### src/rtl/vmm_sched_if.sv
`default_nettype none
// ============================================================================
// Module   : vmm_sched_if
// Purpose  : Auxiliary read request/acknowledge bus into the screen scheduler.
// Revision : 1.0
// ============================================================================
interface vmm_sched_if #(
  parameter int AW = 13
);
  logic          rreq;
  logic [AW-1:0] raddr;
  logic          rack;
  logic [7:0]    rdata;

  modport master (
    output rreq,
    output raddr,
    input  rack,
    input  rdata
  );

  modport slave (
    input  rreq,
    input  raddr,
    output rack,
    output rdata
  );
endinterface
`default_nettype wire

### src/rtl/vmm_sched.sv
`default_nettype none
// ============================================================================
// Module   : vmm_sched
// Purpose  : Screen RAM port-2 scheduler: per-line bitmap/attribute fetch with
//            idle read slots lent to one auxiliary requester.
// Revision : 1.0
// ============================================================================
module vmm_sched #(
  parameter int AW = 13
) (
  input  logic          clock,
  input  logic          reset,
  input  logic          lineStart,
  input  logic [7:0]    line,
  output logic          ce2,
  output logic [AW-1:0] a2,
  input  logic [7:0]    do2,
  output logic [7:0]    pixel,
  output logic [7:0]    attr,
  output logic          pv,
  output logic          busy,
  vmm_sched_if.slave    aux
);

  typedef enum logic [0:0] {
    IDLE  = 1'b0,
    FETCH = 1'b1
  } state_t;

  localparam logic [7:0] c_num_lines = 8'd192;
  localparam logic [4:0] c_last_col  = 5'd31;
  localparam logic [2:0] c_attr_base = 3'b110;

  state_t        r_state;
  state_t        w_state_n;
  logic [4:0]    r_col;
  logic [4:0]    w_col_n;
  logic [1:0]    r_slot;
  logic [1:0]    w_slot_n;
  logic [7:0]    r_line;
  logic [7:0]    w_line_n;

  logic          w_restart;
  logic          w_aux_ok;
  logic          w_grant;
  logic          w_vid;
  logic [AW-1:0] w_vaddr;
  logic [AW-1:0] r_a2;

  logic          r_gnt1;
  logic          r_rack;
  logic [7:0]    r_rdata;
  logic [7:0]    r_bmp;
  logic [7:0]    r_pixel;
  logic [7:0]    r_attr;
  logic          r_pv;

  always_ff @(posedge clock) begin
    if (!reset) begin
      r_state <= IDLE;
      r_col   <= '0;
      r_slot  <= '0;
      r_line  <= '0;
    end else begin
      r_state <= w_state_n;
      r_col   <= w_col_n;
      r_slot  <= w_slot_n;
      r_line  <= w_line_n;
    end
  end

  always_comb begin
    w_state_n = r_state;
    w_col_n   = r_col;
    w_slot_n  = r_slot;
    w_line_n  = r_line;
    w_vid     = 1'b0;
    w_grant   = 1'b0;
    w_vaddr   = '0;
    w_restart = lineStart && (line < c_num_lines);
    // One aux read in flight at a time: blocked from grant until rack has shown.
    w_aux_ok  = reset && aux.rreq && !r_gnt1 && !r_rack;

    case (r_state)
      IDLE: begin
        w_grant = w_aux_ok;
      end
      FETCH: begin
        w_slot_n = r_slot + 2'd1;
        case (r_slot)
          2'd0: begin
            w_vid   = 1'b1;
            w_vaddr = {r_line[7:6], r_line[2:0], r_line[5:3], r_col};
          end
          2'd1: begin
            w_vid   = 1'b1;
            w_vaddr = {c_attr_base, r_line[7:3], r_col};
          end
          2'd2: begin
            w_grant = w_aux_ok;
          end
          default: begin
            w_col_n = r_col + 5'd1;
            if (r_col == c_last_col) begin
              w_state_n = IDLE;
            end
          end
        endcase
      end
      default: begin
        w_state_n = IDLE;
      end
    endcase

    if (w_restart) begin
      w_state_n = FETCH;
      w_col_n   = '0;
      w_slot_n  = '0;
      w_line_n  = line;
    end

    ce2 = w_vid | w_grant;
    a2  = w_grant ? aux.raddr : (w_vid ? w_vaddr : r_a2);
  end

  always_ff @(posedge clock) begin
    if (!reset) begin
      r_a2    <= '0;
      r_gnt1  <= 1'b0;
      r_rack  <= 1'b0;
      r_rdata <= '0;
      r_bmp   <= '0;
      r_pixel <= '0;
      r_attr  <= '0;
      r_pv    <= 1'b0;
    end else begin
      if (ce2) begin
        r_a2 <= a2;
      end
      r_gnt1 <= w_grant;
      r_rack <= r_gnt1;
      if (r_gnt1) begin
        r_rdata <= do2;
      end
      if ((r_state == FETCH) && (r_slot == 2'd1)) begin
        r_bmp <= do2;
      end
      // A restart landing on slot 2 drops the partial column's strobe.
      r_pv <= 1'b0;
      if ((r_state == FETCH) && (r_slot == 2'd2) && !w_restart) begin
        r_pixel <= r_bmp;
        r_attr  <= do2;
        r_pv    <= 1'b1;
      end
    end
  end

  assign busy      = (r_state == FETCH);
  assign pixel     = r_pixel;
  assign attr      = r_attr;
  assign pv        = r_pv;
  assign aux.rack  = r_rack;
  assign aux.rdata = r_rdata;

endmodule
`default_nettype wire

### src/flat_wrapper.sv
// flat-port wrapper written by rule: the top's interface ports become plain ports
module vmm_sched_flat 
#(
  parameter int AW = 13
)
  (clock, reset, lineStart, line, ce2, a2, do2, pixel, attr, pv, busy, aux_rreq, aux_raddr, aux_rack, aux_rdata);
  vmm_sched_if #(.AW(AW)) aux_i ();
  input  logic clock;
  input  logic reset;
  input  logic lineStart;
  input  logic [7:0] line;
  output logic ce2;
  output logic [AW-1:0] a2;
  input  logic [7:0] do2;
  output logic [7:0] pixel;
  output logic [7:0] attr;
  output logic pv;
  output logic busy;
  input wire logic [$bits(aux_i.rreq)-1:0] aux_rreq;
  input wire logic [$bits(aux_i.raddr)-1:0] aux_raddr;
  output wire logic [$bits(aux_i.rack)-1:0] aux_rack;
  output wire logic [$bits(aux_i.rdata)-1:0] aux_rdata;
  assign aux_i.rreq = aux_rreq;
  assign aux_i.raddr = aux_raddr;
  assign aux_rack = aux_i.rack;
  assign aux_rdata = aux_i.rdata;
  vmm_sched #(.AW(AW)) u_core (.clock(clock), .reset(reset), .lineStart(lineStart), .line(line), .ce2(ce2), .a2(a2), .do2(do2), .pixel(pixel), .attr(attr), .pv(pv), .busy(busy), .aux(aux_i));
endmodule
### config.mk
export PLATFORM = asap7
export DESIGN_NAME = vmm_sched_flat
export DESIGN_NICKNAME = d
export VERILOG_FILES = /design/src/rtl/vmm_sched_if.sv /design/src/rtl/vmm_sched.sv /design/src/flat_wrapper.sv
export SDC_FILE = /design/constraint.sdc
export NUM_CORES = 1
export LEC_CHECK = 0
export BUFFER_PORTS_ARGS = -buffer_cell BUFx4_ASAP7_75t_R
export CAP_MARGIN = 20
export CORE_UTILIZATION = 45
export CORNER = BC
export DETAILED_ROUTE_END_ITERATION = 16
export MAX_ROUTING_LAYER = M5
export PLACE_DENSITY = 0.69
export SYNTH_ARGS = -nofsm -noshare
export SYNTH_HDL_FRONTEND = slang
export SYNTH_SLANG_ARGS = --single-unit
### constraint.sdc
# times in ps, capacitances in fF
create_clock -name clock -period 340 [get_ports clock]
set_input_delay 68 -clock clock [delete_from_list [all_inputs] [get_ports clock]]
set_output_delay 68 -clock clock [all_outputs]
set_load 5 [all_outputs]
==> results of run 1 <==
-- metrics by stage --
stage / power [mW] / instances
after floorplan: 0.398 / 315
after global placement: 0.433 / 439
after detailed placement: 0.434 / 439
after CTS: 0.640 / 455
after global routing: 0.654 / 455
final: 0.638 / 455
-- layer usage --
layer  vias up  part of all wire, %  track usage [%]
M5           0                  5.1             3.28
M2        1607                   43             17.6
M7           -                    0                -
M4          57                  7.2             2.36
M3         174                   44             13.7
M1        1223                    -                -
M6           0                    0                -
-- worst paths after layout --
kind / end / slack [ps] / cells after the start
max reg2reg: u_core.r_a2[5] / 143 / 5
min reg2reg: u_core.attr[1] / 52 / 2
min: u_core.r_line[5] / 45 / 2
max: a2[4] / 19 / 6
-- logic make-up after synthesis --
kind of cell,Yosys count,share of synthesized area [%]
AOI/OAI and AO/OA,85,25.6
DFF,64,44.2
buffers and inverters,74,10.4
xor gates and xnor gates,2,0.760
and+or+nand+nor,90,19.1
-- synthesized netlist by cell type, drive strengths merged --
cell type / number
AOI211: 1
AND3: 6
OAI21: 4
AND5: 1
OR3: 5
OA211: 44
NAND2: 29
AO32: 1
XOR2: 2
AND2: 13
NOR2: 8
AO221: 15
AND4: 7
DFFHQN: 64
OA21: 5
AO222: 8
INV: 51
AOI21: 1
AO211: 1
BUF: 23
OR2: 19
OR4: 2
AO21: 5
-- worst reg2reg max path, delay by kind of cell, from the launching register on --
| family | cells | stage delay [ps] |
|---|---|---|
| AO/OA/AOI/OAI | 2 | 72 |
| buffers and inverters | 2 | 45 |
| flip-flops | 1 | 57 |
| AND/OR/NAND/NOR | 1 | 14 |
-- final cells by class --
cell class / instances / area, µm²
Fill cell: 491 / 39.2
Clock buffer: 13 / 1.47
Tap cell: 70 / 2.04
Sequential cell: 64 / 18.7
Multi-Input combinational cell: 177 / 19.2
Clock inverter: 3 / 0.248
Inverter: 51 / 2.29
Timing Repair Buffer: 77 / 7.80
-- placed cells by master, fill, tap and decap left out, drive strengths merged --
master,synthesis,final
AOI211,1,1
INV,51,54
AO221,15,15
OA21,5,5
AND4,7,7
AOI21,1,1
NAND2,29,29
AO222,8,8
OR3,5,5
AND5,1,1
OA211,44,44
OAI21,4,4
OR2,19,19
AO21,5,5
NOR2,8,8
AO32,1,1
DFFHQN,64,64
OR4,2,2
AND3,6,6
XOR2,2,2
AO211,1,1
AND2,13,13
BUF,23,90
-- state kept, by name, summed over array words and instances (netlist names) --
name	cells
u_core.r_a2	13
u_core.r_bmp	8
u_core.r_gnt1	1
u_core.attr	8
u_core.pixel	8
u_core.aux.rdata	8
u_core.aux.rack	1
u_core.busy	1
u_core.r_line	8
u_core.r_slot	2
u_core.pv	1
u_core.r_col	5
-- power by group --
part	total, mW	internal (mW)	switching [mW]
registers	0.306	0.299	0.00708
logic	0.116	0.0577	0.0581
clock network	0.216	0.107	0.109
total	0.638	0.464	0.174
==> reports/qor.txt, run 1 <==
CTS resizes: 0
layout net count: 413
Starting Density: 46.5%
Ys Warns: 1
postcts setup bufs: 0
placed inst area: 50.0 µm²
WL/cell: 1.80 µm
FF+latch count, synth: 64
M4 wire length: 59 µm
H-tree depth: 3
Crit path max-delay family: compound AO/OA/AOI/OAI gates
Final min period: 321 ps
vias in the first global route: 2858
Die Area: 137 µm²
Post-DRT Antenna Nets: 0
gr usage total: 9.82%
crit path kind: flop to output pin
setup slack after layout: 18.7 ps
DRT M2 WL: 353 µm
Sink Count: 64
Seq/Total Area, Yosys: 44.2%
largest net degree at the start of global routing: 76
total routed wirelength: 821 µm
clk_skew: 4.63 ps
vias per inst: 6.73
GRT overflow: 0
I/O pins: 74
pre-CTS setup slack: 56.2 ps
clk slew on worst S/H paths: 27 ps
Rows: 35
max_slew headroom: 62.4%
PD cells: 12300 nW/µm²
Clock Latency Late Sink: 46 ps
Fmax: 3.11 GHz
global placement routability congestion: 0.583
Longest Clk Path Bufs: 2
Root Buffer: BUFx2
status: finished clean
final instance area: 51.7 µm²
Synth Net Count: 348
first-pass GRT wire length: 1330 µm
P_leak: 33.7 nW
CP Launch Type: flop
First DRT Iteration DRCs: 114
Tcrit/Tclk final: 94.5%
actual slew at the worst max-slew pin: 120 ps
# hold bufs at CTS: 0
CP Data Arrival Time: 253 ps
final hold slack: 44.6 ps
CTS buffer count: 9
HPWL after detailed placement: 598 µm
area leader, netlist: DFFHQNx1
Setup crit end kind: output pin
Final setup viols: 0
final slew viol count: 0
Die Y: 11.7 µm
top cell type's share of synthesized area: 44.2%
routed length on M3: 364 µm
Residual DRC: 0
Vias: 3061
worst path cell trace: INVx2, NAND2x1, BUFx3, OA21x2, AO221x1, BUFx4
worst IR drop on VDD: 3.61 mV
Post-Route Setup TNS: 0 ps
max-cap violations: 0
source of the critical timing path: u_core.busy
synthesized area: 42.2 µm²
post-layout util: 56.9%
Avg Inst Size Synth: 0.134 µm²
setup repair after global routing missed its margin: no
Netlist cell types: 29
Worst R2R Start: u_core.busy
# diodes: 0
Core ar.: 90.8 µm²
Largest stage delay, worst path: 57 ps
Layout area overhead: 22.4%
CP max FO: 22
cells after synthesis: 315
buffer and inverter count on the worst path: 3
layout cell share with drive strength beyond 1: 49.6%
detailed-router iteration count before antenna repair: 4
WP data required: 272 ps
Slowest-stage cell, CP: DFFHQNx1
Hold Startpoint: line[5]
min-delay worst type: input pin to flop
CTS tree: done
I/O Buffers: 73
die width: 11.7 µm
ranking of synthesized cells by area: DFFHQNx1 44%, OA211x2 12%, NAND2x1 6.0%, AO221x1 5.2%, INVx1 4.9%
Final Hold Fails: 0
Note: power is estimated with default switching activity, not from simulation.
==> run 2: changes to the inputs <==
--- a/config.mk
+++ b/config.mk
@@ -5,6 +5,7 @@
 export SDC_FILE = /design/constraint.sdc
 export NUM_CORES = 1
 export LEC_CHECK = 0
+export ABC_AREA = 1
 export BUFFER_PORTS_ARGS = -buffer_cell BUFx4_ASAP7_75t_R
 export CAP_MARGIN = 20
 export CORE_UTILIZATION = 45
==> run 2 against run 1 <==
Effect of this change:
- sequential share of layout area shrank 2.8 points
- synthesized area grew 10%
- utilization shrank 1.3 points
- largest power group unchanged
- sequential power shrank 1%
- setup slack lost 1.5 ps
- first-iteration DRC count shrank 24%
- via count shrank 2.2%
==> reports/qor.txt, run 2 <==
CTS buffer count: 9
CP Data Arrival Time: 255 ps
H-tree depth: 3
Avg Inst Size Synth: 0.130 µm²
largest net degree at the start of global routing: 27
area leader, netlist: DFFHQNx1
I/O Buffers: 73
Root Buffer: BUFx2
Final Hold Fails: 0
Final setup viols: 0
max-cap violations: 0
clk slew on worst S/H paths: 24 ps
status: finished clean
setup repair after global routing missed its margin: no
main flop type after synthesis: DFFHQNx1
Sequential cell area: 18.7 µm²
First DRT Iteration DRCs: 87
ranking of synthesized cells by area: DFFHQNx1 40%, AOI21x1 9.5%, NAND2x1 8.6%, OAI21x1 7.5%, NOR2x1 5.8%
count of non-filler cells in the finished layout: 509
final slew viol count: 0
clk_skew: 3.41 ps
worst IR drop on VDD: 3.27 mV
placed insts: 492
number of flip-flops in the largest register: 13
FF+latch count, synth: 64
I/O pins: 74
Seq/Total Area, Yosys: 40.0%
CP Launch Type: flop
synthesized area: 46.6 µm²
actual slew at the worst max-slew pin: 114 ps
WL/cell: 1.58 µm
commonest cells after routing, fill and taps aside: 73 x BUFx4, 64 x DFFHQNx1, 56 x INVx1
total routed wirelength: 804 µm
Rows: 37
Fillers: 569
WP data required: 272 ps
min-delay worst type: flop to flop
Layout area overhead: 20.3%
Starting Density: 46.2%
global placement routability congestion: 0.572
die width: 12.2 µm
Netlist cell types: 29
layout cell share with drive strength beyond 1: 32.6%
Largest Register: u_core.r_a2
Post-Route Setup TNS: 0 ps
vias per inst: 5.88
detailed-router iteration count before antenna repair: 4
P_leak: 34.6 nW
cells after synthesis: 358
top cell type's share of synthesized area: 40.0%
max_slew headroom: 64.4%
Final min period: 323 ps
Longest Clk Path Bufs: 2
crit path kind: flop to output pin
Clock Latency Late Sink: 45 ps
# diodes: 0
Tcrit/Tclk final: 95.0%
Post-DRT Antenna Nets: 0
most frequent cells after synthesis: 64 x DFFHQNx1, 56 x INVx1, 46 x NAND2x1
Fmax: 3.10 GHz
Core ar.: 101 µm²
Die Area: 148 µm²
multi-input logic area: 23.0 µm²
Ys Warns: 1
Setup crit end kind: output pin
Residual DRC: 0
HPWL after detailed placement: 622 µm
first-pass GRT wire length: 1340 µm
CTS tree: done
CP max FO: 14
GRT overflow: 0
Synth async-reset ratio: 0%
vias in the first global route: 2896
gr usage total: 9.09%
layout net count: 463
most instantiated library cell after synthesis: DFFHQNx1
PD cells: 10800 nW/µm²
Die Y: 12.2 µm
Sink Count: 64
most common cell after layout, fill and taps aside: BUFx4
Vias: 2994
Synth Net Count: 391
==> run 2: changes by cell type after synthesis, sizes merged, moves of 12 or more <==
cell,previous run,this run
NAND2,29,59
INV,51,63
NOR2,8,36
OR2,19,0
OA211,44,4
OAI21,4,30
AOI21,1,38
AO221,15,0
==> run 2: per-layer routing <==
| layer | routed length, µm | global-route usage (%) | up-vias |
|---|---|---|---|
| M1 | - | - | 1268 |
| M3 | 322 | 10.9 | 136 |
| M4 | 58 | 1.74 | 54 |
| M2 | 379 | 18.5 | 1536 |
| M7 | 0 | - | - |
| M6 | 0 | - | 0 |
| M5 | 43 | 3.59 | 0 |
==> run 2: layout make-up <==
class,instances,share of cell area (%)
multi-input combinational,216,41.0
inverter,63,5.30
clock inverter,1,0.130
sequential,64,33.3
tap,74,3.85
timing repair buffer,76,13.9
clock buffer,15,2.55
==> run 2: timing repair <==
item / CTS / global route
gates resized for setup: 1 / 0
setup buffers: 1 / 0
setup endpoints to repair: 10 / 0
hold buffers: 0 / 0
==> run 2: report_power, final <==
part	switching, mW	leakage [nW]	internal (mW)
sequential	0.00678	10.5	0.296
clock	0.101	1.06	0.0880
combinational	0.0652	23.1	0.0467
total	0.173	34.6	0.430
==> run 2: critical path: stages (launching register included) <==
cell and delay (ps):
DFFHQNx1 65, INVx4 18, NOR2x2 34, INVx2 25
AOI21x1 16, NOR2x1 15, NAND2x1 10, BUFx4 23
==> run 2: logic make-up (layout without fill, tap and decap cells) <==
kind of cell    after synthesis  after routing  share of synthesized area, %
compound gates               97             97                          24.0
buf+inv                      78            155                          10.6
xor+xnor                      1              1                         0.344
flops                        64             64                          40.0
simple gates                118            118                          25.1
==> run 2: stage by stage <==
| step | hold slack (ps) | instance area [µm²] | util [%] | setup slack (ps) | power [mW] |
|---|---|---|---|---|---|
| after global routing | 36.3 | 56.1 | 55.6 | 1.44 | 0.621 |
| after global placement | 36.3 | 54.4 | 54.0 | 30.0 | 0.425 |
| after floorplan | 35.1 | 46.6 | - | 91.4 | 0.394 |
| after detailed placement | 36.5 | 54.4 | 54.0 | 28.4 | 0.426 |
| final | 36.8 | 56.1 | 55.6 | 17.2 | 0.604 |
| after CTS | 37.1 | 56.1 | 55.6 | 16.0 | 0.606 |
==> run 2: worst paths after layout <==
path                                       start              end  slack (ps)  cells past startpoint
worst min-delay path             u_core.r_bmp[5]  u_core.r_bmp[5]          37                      1
worst max register to register  u_core.r_slot[1]  u_core.pixel[4]         118                      6
worst min register to register   u_core.r_bmp[5]  u_core.r_bmp[5]          37                      1
worst max-delay path            u_core.r_slot[1]            a2[9]          17                      7
==> run 3: changes to the inputs <==
--- a/config.mk
+++ b/config.mk
@@ -7,12 +7,13 @@
 export LEC_CHECK = 0
 export ABC_AREA = 1
 export BUFFER_PORTS_ARGS = -buffer_cell BUFx4_ASAP7_75t_R
-export CAP_MARGIN = 20
 export CORE_UTILIZATION = 45
 export CORNER = BC
 export DETAILED_ROUTE_END_ITERATION = 16
 export MAX_ROUTING_LAYER = M5
 export PLACE_DENSITY = 0.69
+export SETUP_SLACK_MARGIN = 50.0
 export SYNTH_ARGS = -nofsm -noshare
 export SYNTH_HDL_FRONTEND = slang
 export SYNTH_SLANG_ARGS = --single-unit
+export TNS_END_PERCENT = 1
==> run 3 against run 2 <==
Effect of this change:
- flip-flop and latch count stayed put
- total power is 0.96% higher
- clock power hardly changed
- non-clock buffer count is 10 higher
- register-to-register slack better by 8 ps
- sequential power hardly changed
- count of clock-buffer cells in the layout stayed put
==> reports/qor.txt, run 3 (synthesis gave the netlist of run 2 again) <==
vias in the first global route: 2966
reg-to-reg slack, setup: 126 ps
Starting Density: 46.2%
# diodes: 0
Fmax: 3.55 GHz
Longest Clk Path Bufs: 2
Worst Setup EP: a2[11]
WP data required: 272 ps
clk slew on worst S/H paths: 24 ps
gr usage total: 9.19%
first-pass GRT wire length: 1360 µm
final slew viol count: 0
GRT overflow: 0
P_leak: 35.8 nW
commonest cells after routing, fill and taps aside: 73 x BUFx4, 61 x DFFHQNx1, 56 x INVx1
largest net degree at the start of global routing: 27
CP Launch Type: flop
I/O Buffers: 73
Residual DRC: 0
H-tree depth: 3
total routed wirelength: 821 µm
setup slack after layout: 58.6 ps
global placement routability congestion: 0.572
# hold bufs at CTS: 0
Comb pwr share: 19.4%
number of flip-flops in the largest register: 13
status: finished clean
Layout area overhead: 22.4%
die width: 12.2 µm
Die Area: 148 µm²
vias per inst: 5.90
source of the critical timing path: u_core.busy
actual slew at the worst max-slew pin: 114 ps
Final setup viols: 0
most common cell after layout, fill and taps aside: BUFx4
clk_skew: 3.45 ps
R2R cell count: 7
Final Hold Fails: 0
Rows: 37
CP max FO: 6
pre-CTS setup slack: 28.4 ps
Root Buffer: BUFx2
Sink Count: 64
reg2reg end: u_core.pixel[7]
Setup crit end kind: output pin
Vias: 3062
Post-DRT Antenna Nets: 0
sequential share of power: 49.5%
Pint: 0.434 mW
layout cell share with drive strength beyond 1: 34.8%
HPWL after detailed placement: 622 µm
Post-Route Setup TNS: 0 ps
Largest Register: u_core.r_a2
First DRT Iteration DRCs: 88
final hold slack: 36.8 ps
CP Data Arrival Time: 213 ps
WL/cell: 1.58 µm
Die Y: 12.2 µm
Final min period: 281 ps
CTS tree: done
detailed-router iteration count before antenna repair: 4
min-delay worst type: flop to flop
crit path kind: flop to output pin
M4 wire length: 60 µm
Clock Latency Late Sink: 45 ps
PD cells: 10700 nW/µm²
routed length on M3: 332 µm
Core ar.: 101 µm²
DRT M2 WL: 384 µm
max_slew headroom: 64.4%
layout net count: 473
setup repair after global routing missed its margin: yes
sw frac: 28.7%
worst IR drop on VDD: 3.34 mV
I/O pins: 74
clock share of power: 31.2%
max-cap violations: 0
CTS buffer count: 9
Worst R2R Start: u_core.busy
Net Sw Power: 0.175 mW
Tcrit/Tclk final: 82.8%
count of non-filler cells in the finished layout: 519
placed insts: 492
==> run 3: power groups by stage <==
stage / sequential, mW / clock, mW / combinational, mW
detailed placement: 0.314 / 0 / 0.112
global route: 0.302 / 0.201 / 0.123
global placement: 0.314 / 0 / 0.111
floorplan: 0.312 / 0 / 0.0817
CTS: 0.302 / 0.191 / 0.117
finish: 0.302 / 0.190 / 0.118
==> run 3: worst min-delay path by stage <==
stage	start	to	slack (ps)	depth (start not counted)
3_5_place_dp	u_core.r_bmp[5]	u_core.r_bmp[5]	37	1
5_1_grt	lineStart	u_core.r_line[7]	36	2
6_report	u_core.r_bmp[5]	u_core.r_bmp[5]	37	1
4_1_cts	u_core.r_bmp[5]	u_core.r_bmp[5]	37	1
2_1_floorplan	u_core.r_bmp[1]	u_core.r_bmp[1]	35	1
3_3_place_gp	u_core.r_bmp[1]	u_core.r_bmp[1]	36	1
==> run 3: through the flow <==
stage          cell area, µm²  utilization (%)  power (mW)
6_report                 57.1             56.6       0.610
5_1_grt                  57.1             56.6       0.627
4_1_cts                  56.7             56.2       0.609
3_5_place_dp             54.4             54.0       0.426
3_3_place_gp             54.4             54.0       0.425
2_1_floorplan            46.6                -       0.394
==> run 3: layer usage <==
metal | track usage [%] | up-vias | part of all wire, %
M1 | - | 1288 | -
M2 | 18.4 | 1582 | 47
M3 | 11.3 | 140 | 40
M4 | 1.74 | 52 | 7.3
M5 | 3.59 | 0 | 5.4
M6 | - | 0 | 0
M7 | - | - | 0
==> run 3: repair_timing <==
| action | in CTS | in global routing |
|---|---|---|
| gates resized for setup | 4 | 3 |
| gates cloned | 0 | 1 |
| pin swaps | 1 | 1 |
| setup buffers | 7 | 3 |
| endpoints found under the setup margin | 14 | 12 |
==> run 3: area by class of cell <==
cell class	instances	area (µm²)
repair buffers	86	8.68
well taps	74	2.16
clock inverters	1	0.0729
flip-flops and latches	64	18.7
clock buffers	15	1.43
multi-input cells	216	23.0
fillers	565	43.8
inverters	63	2.99
==> run 3: worst max-delay path: stages (launching register included) <==
cell      delay [ps]
DFFHQNx2          50
BUFx3             21
NOR2x2            15
BUFx3             22
OA21x2            18
OAI21x1           10
NAND2x1            9
BUFx4             22
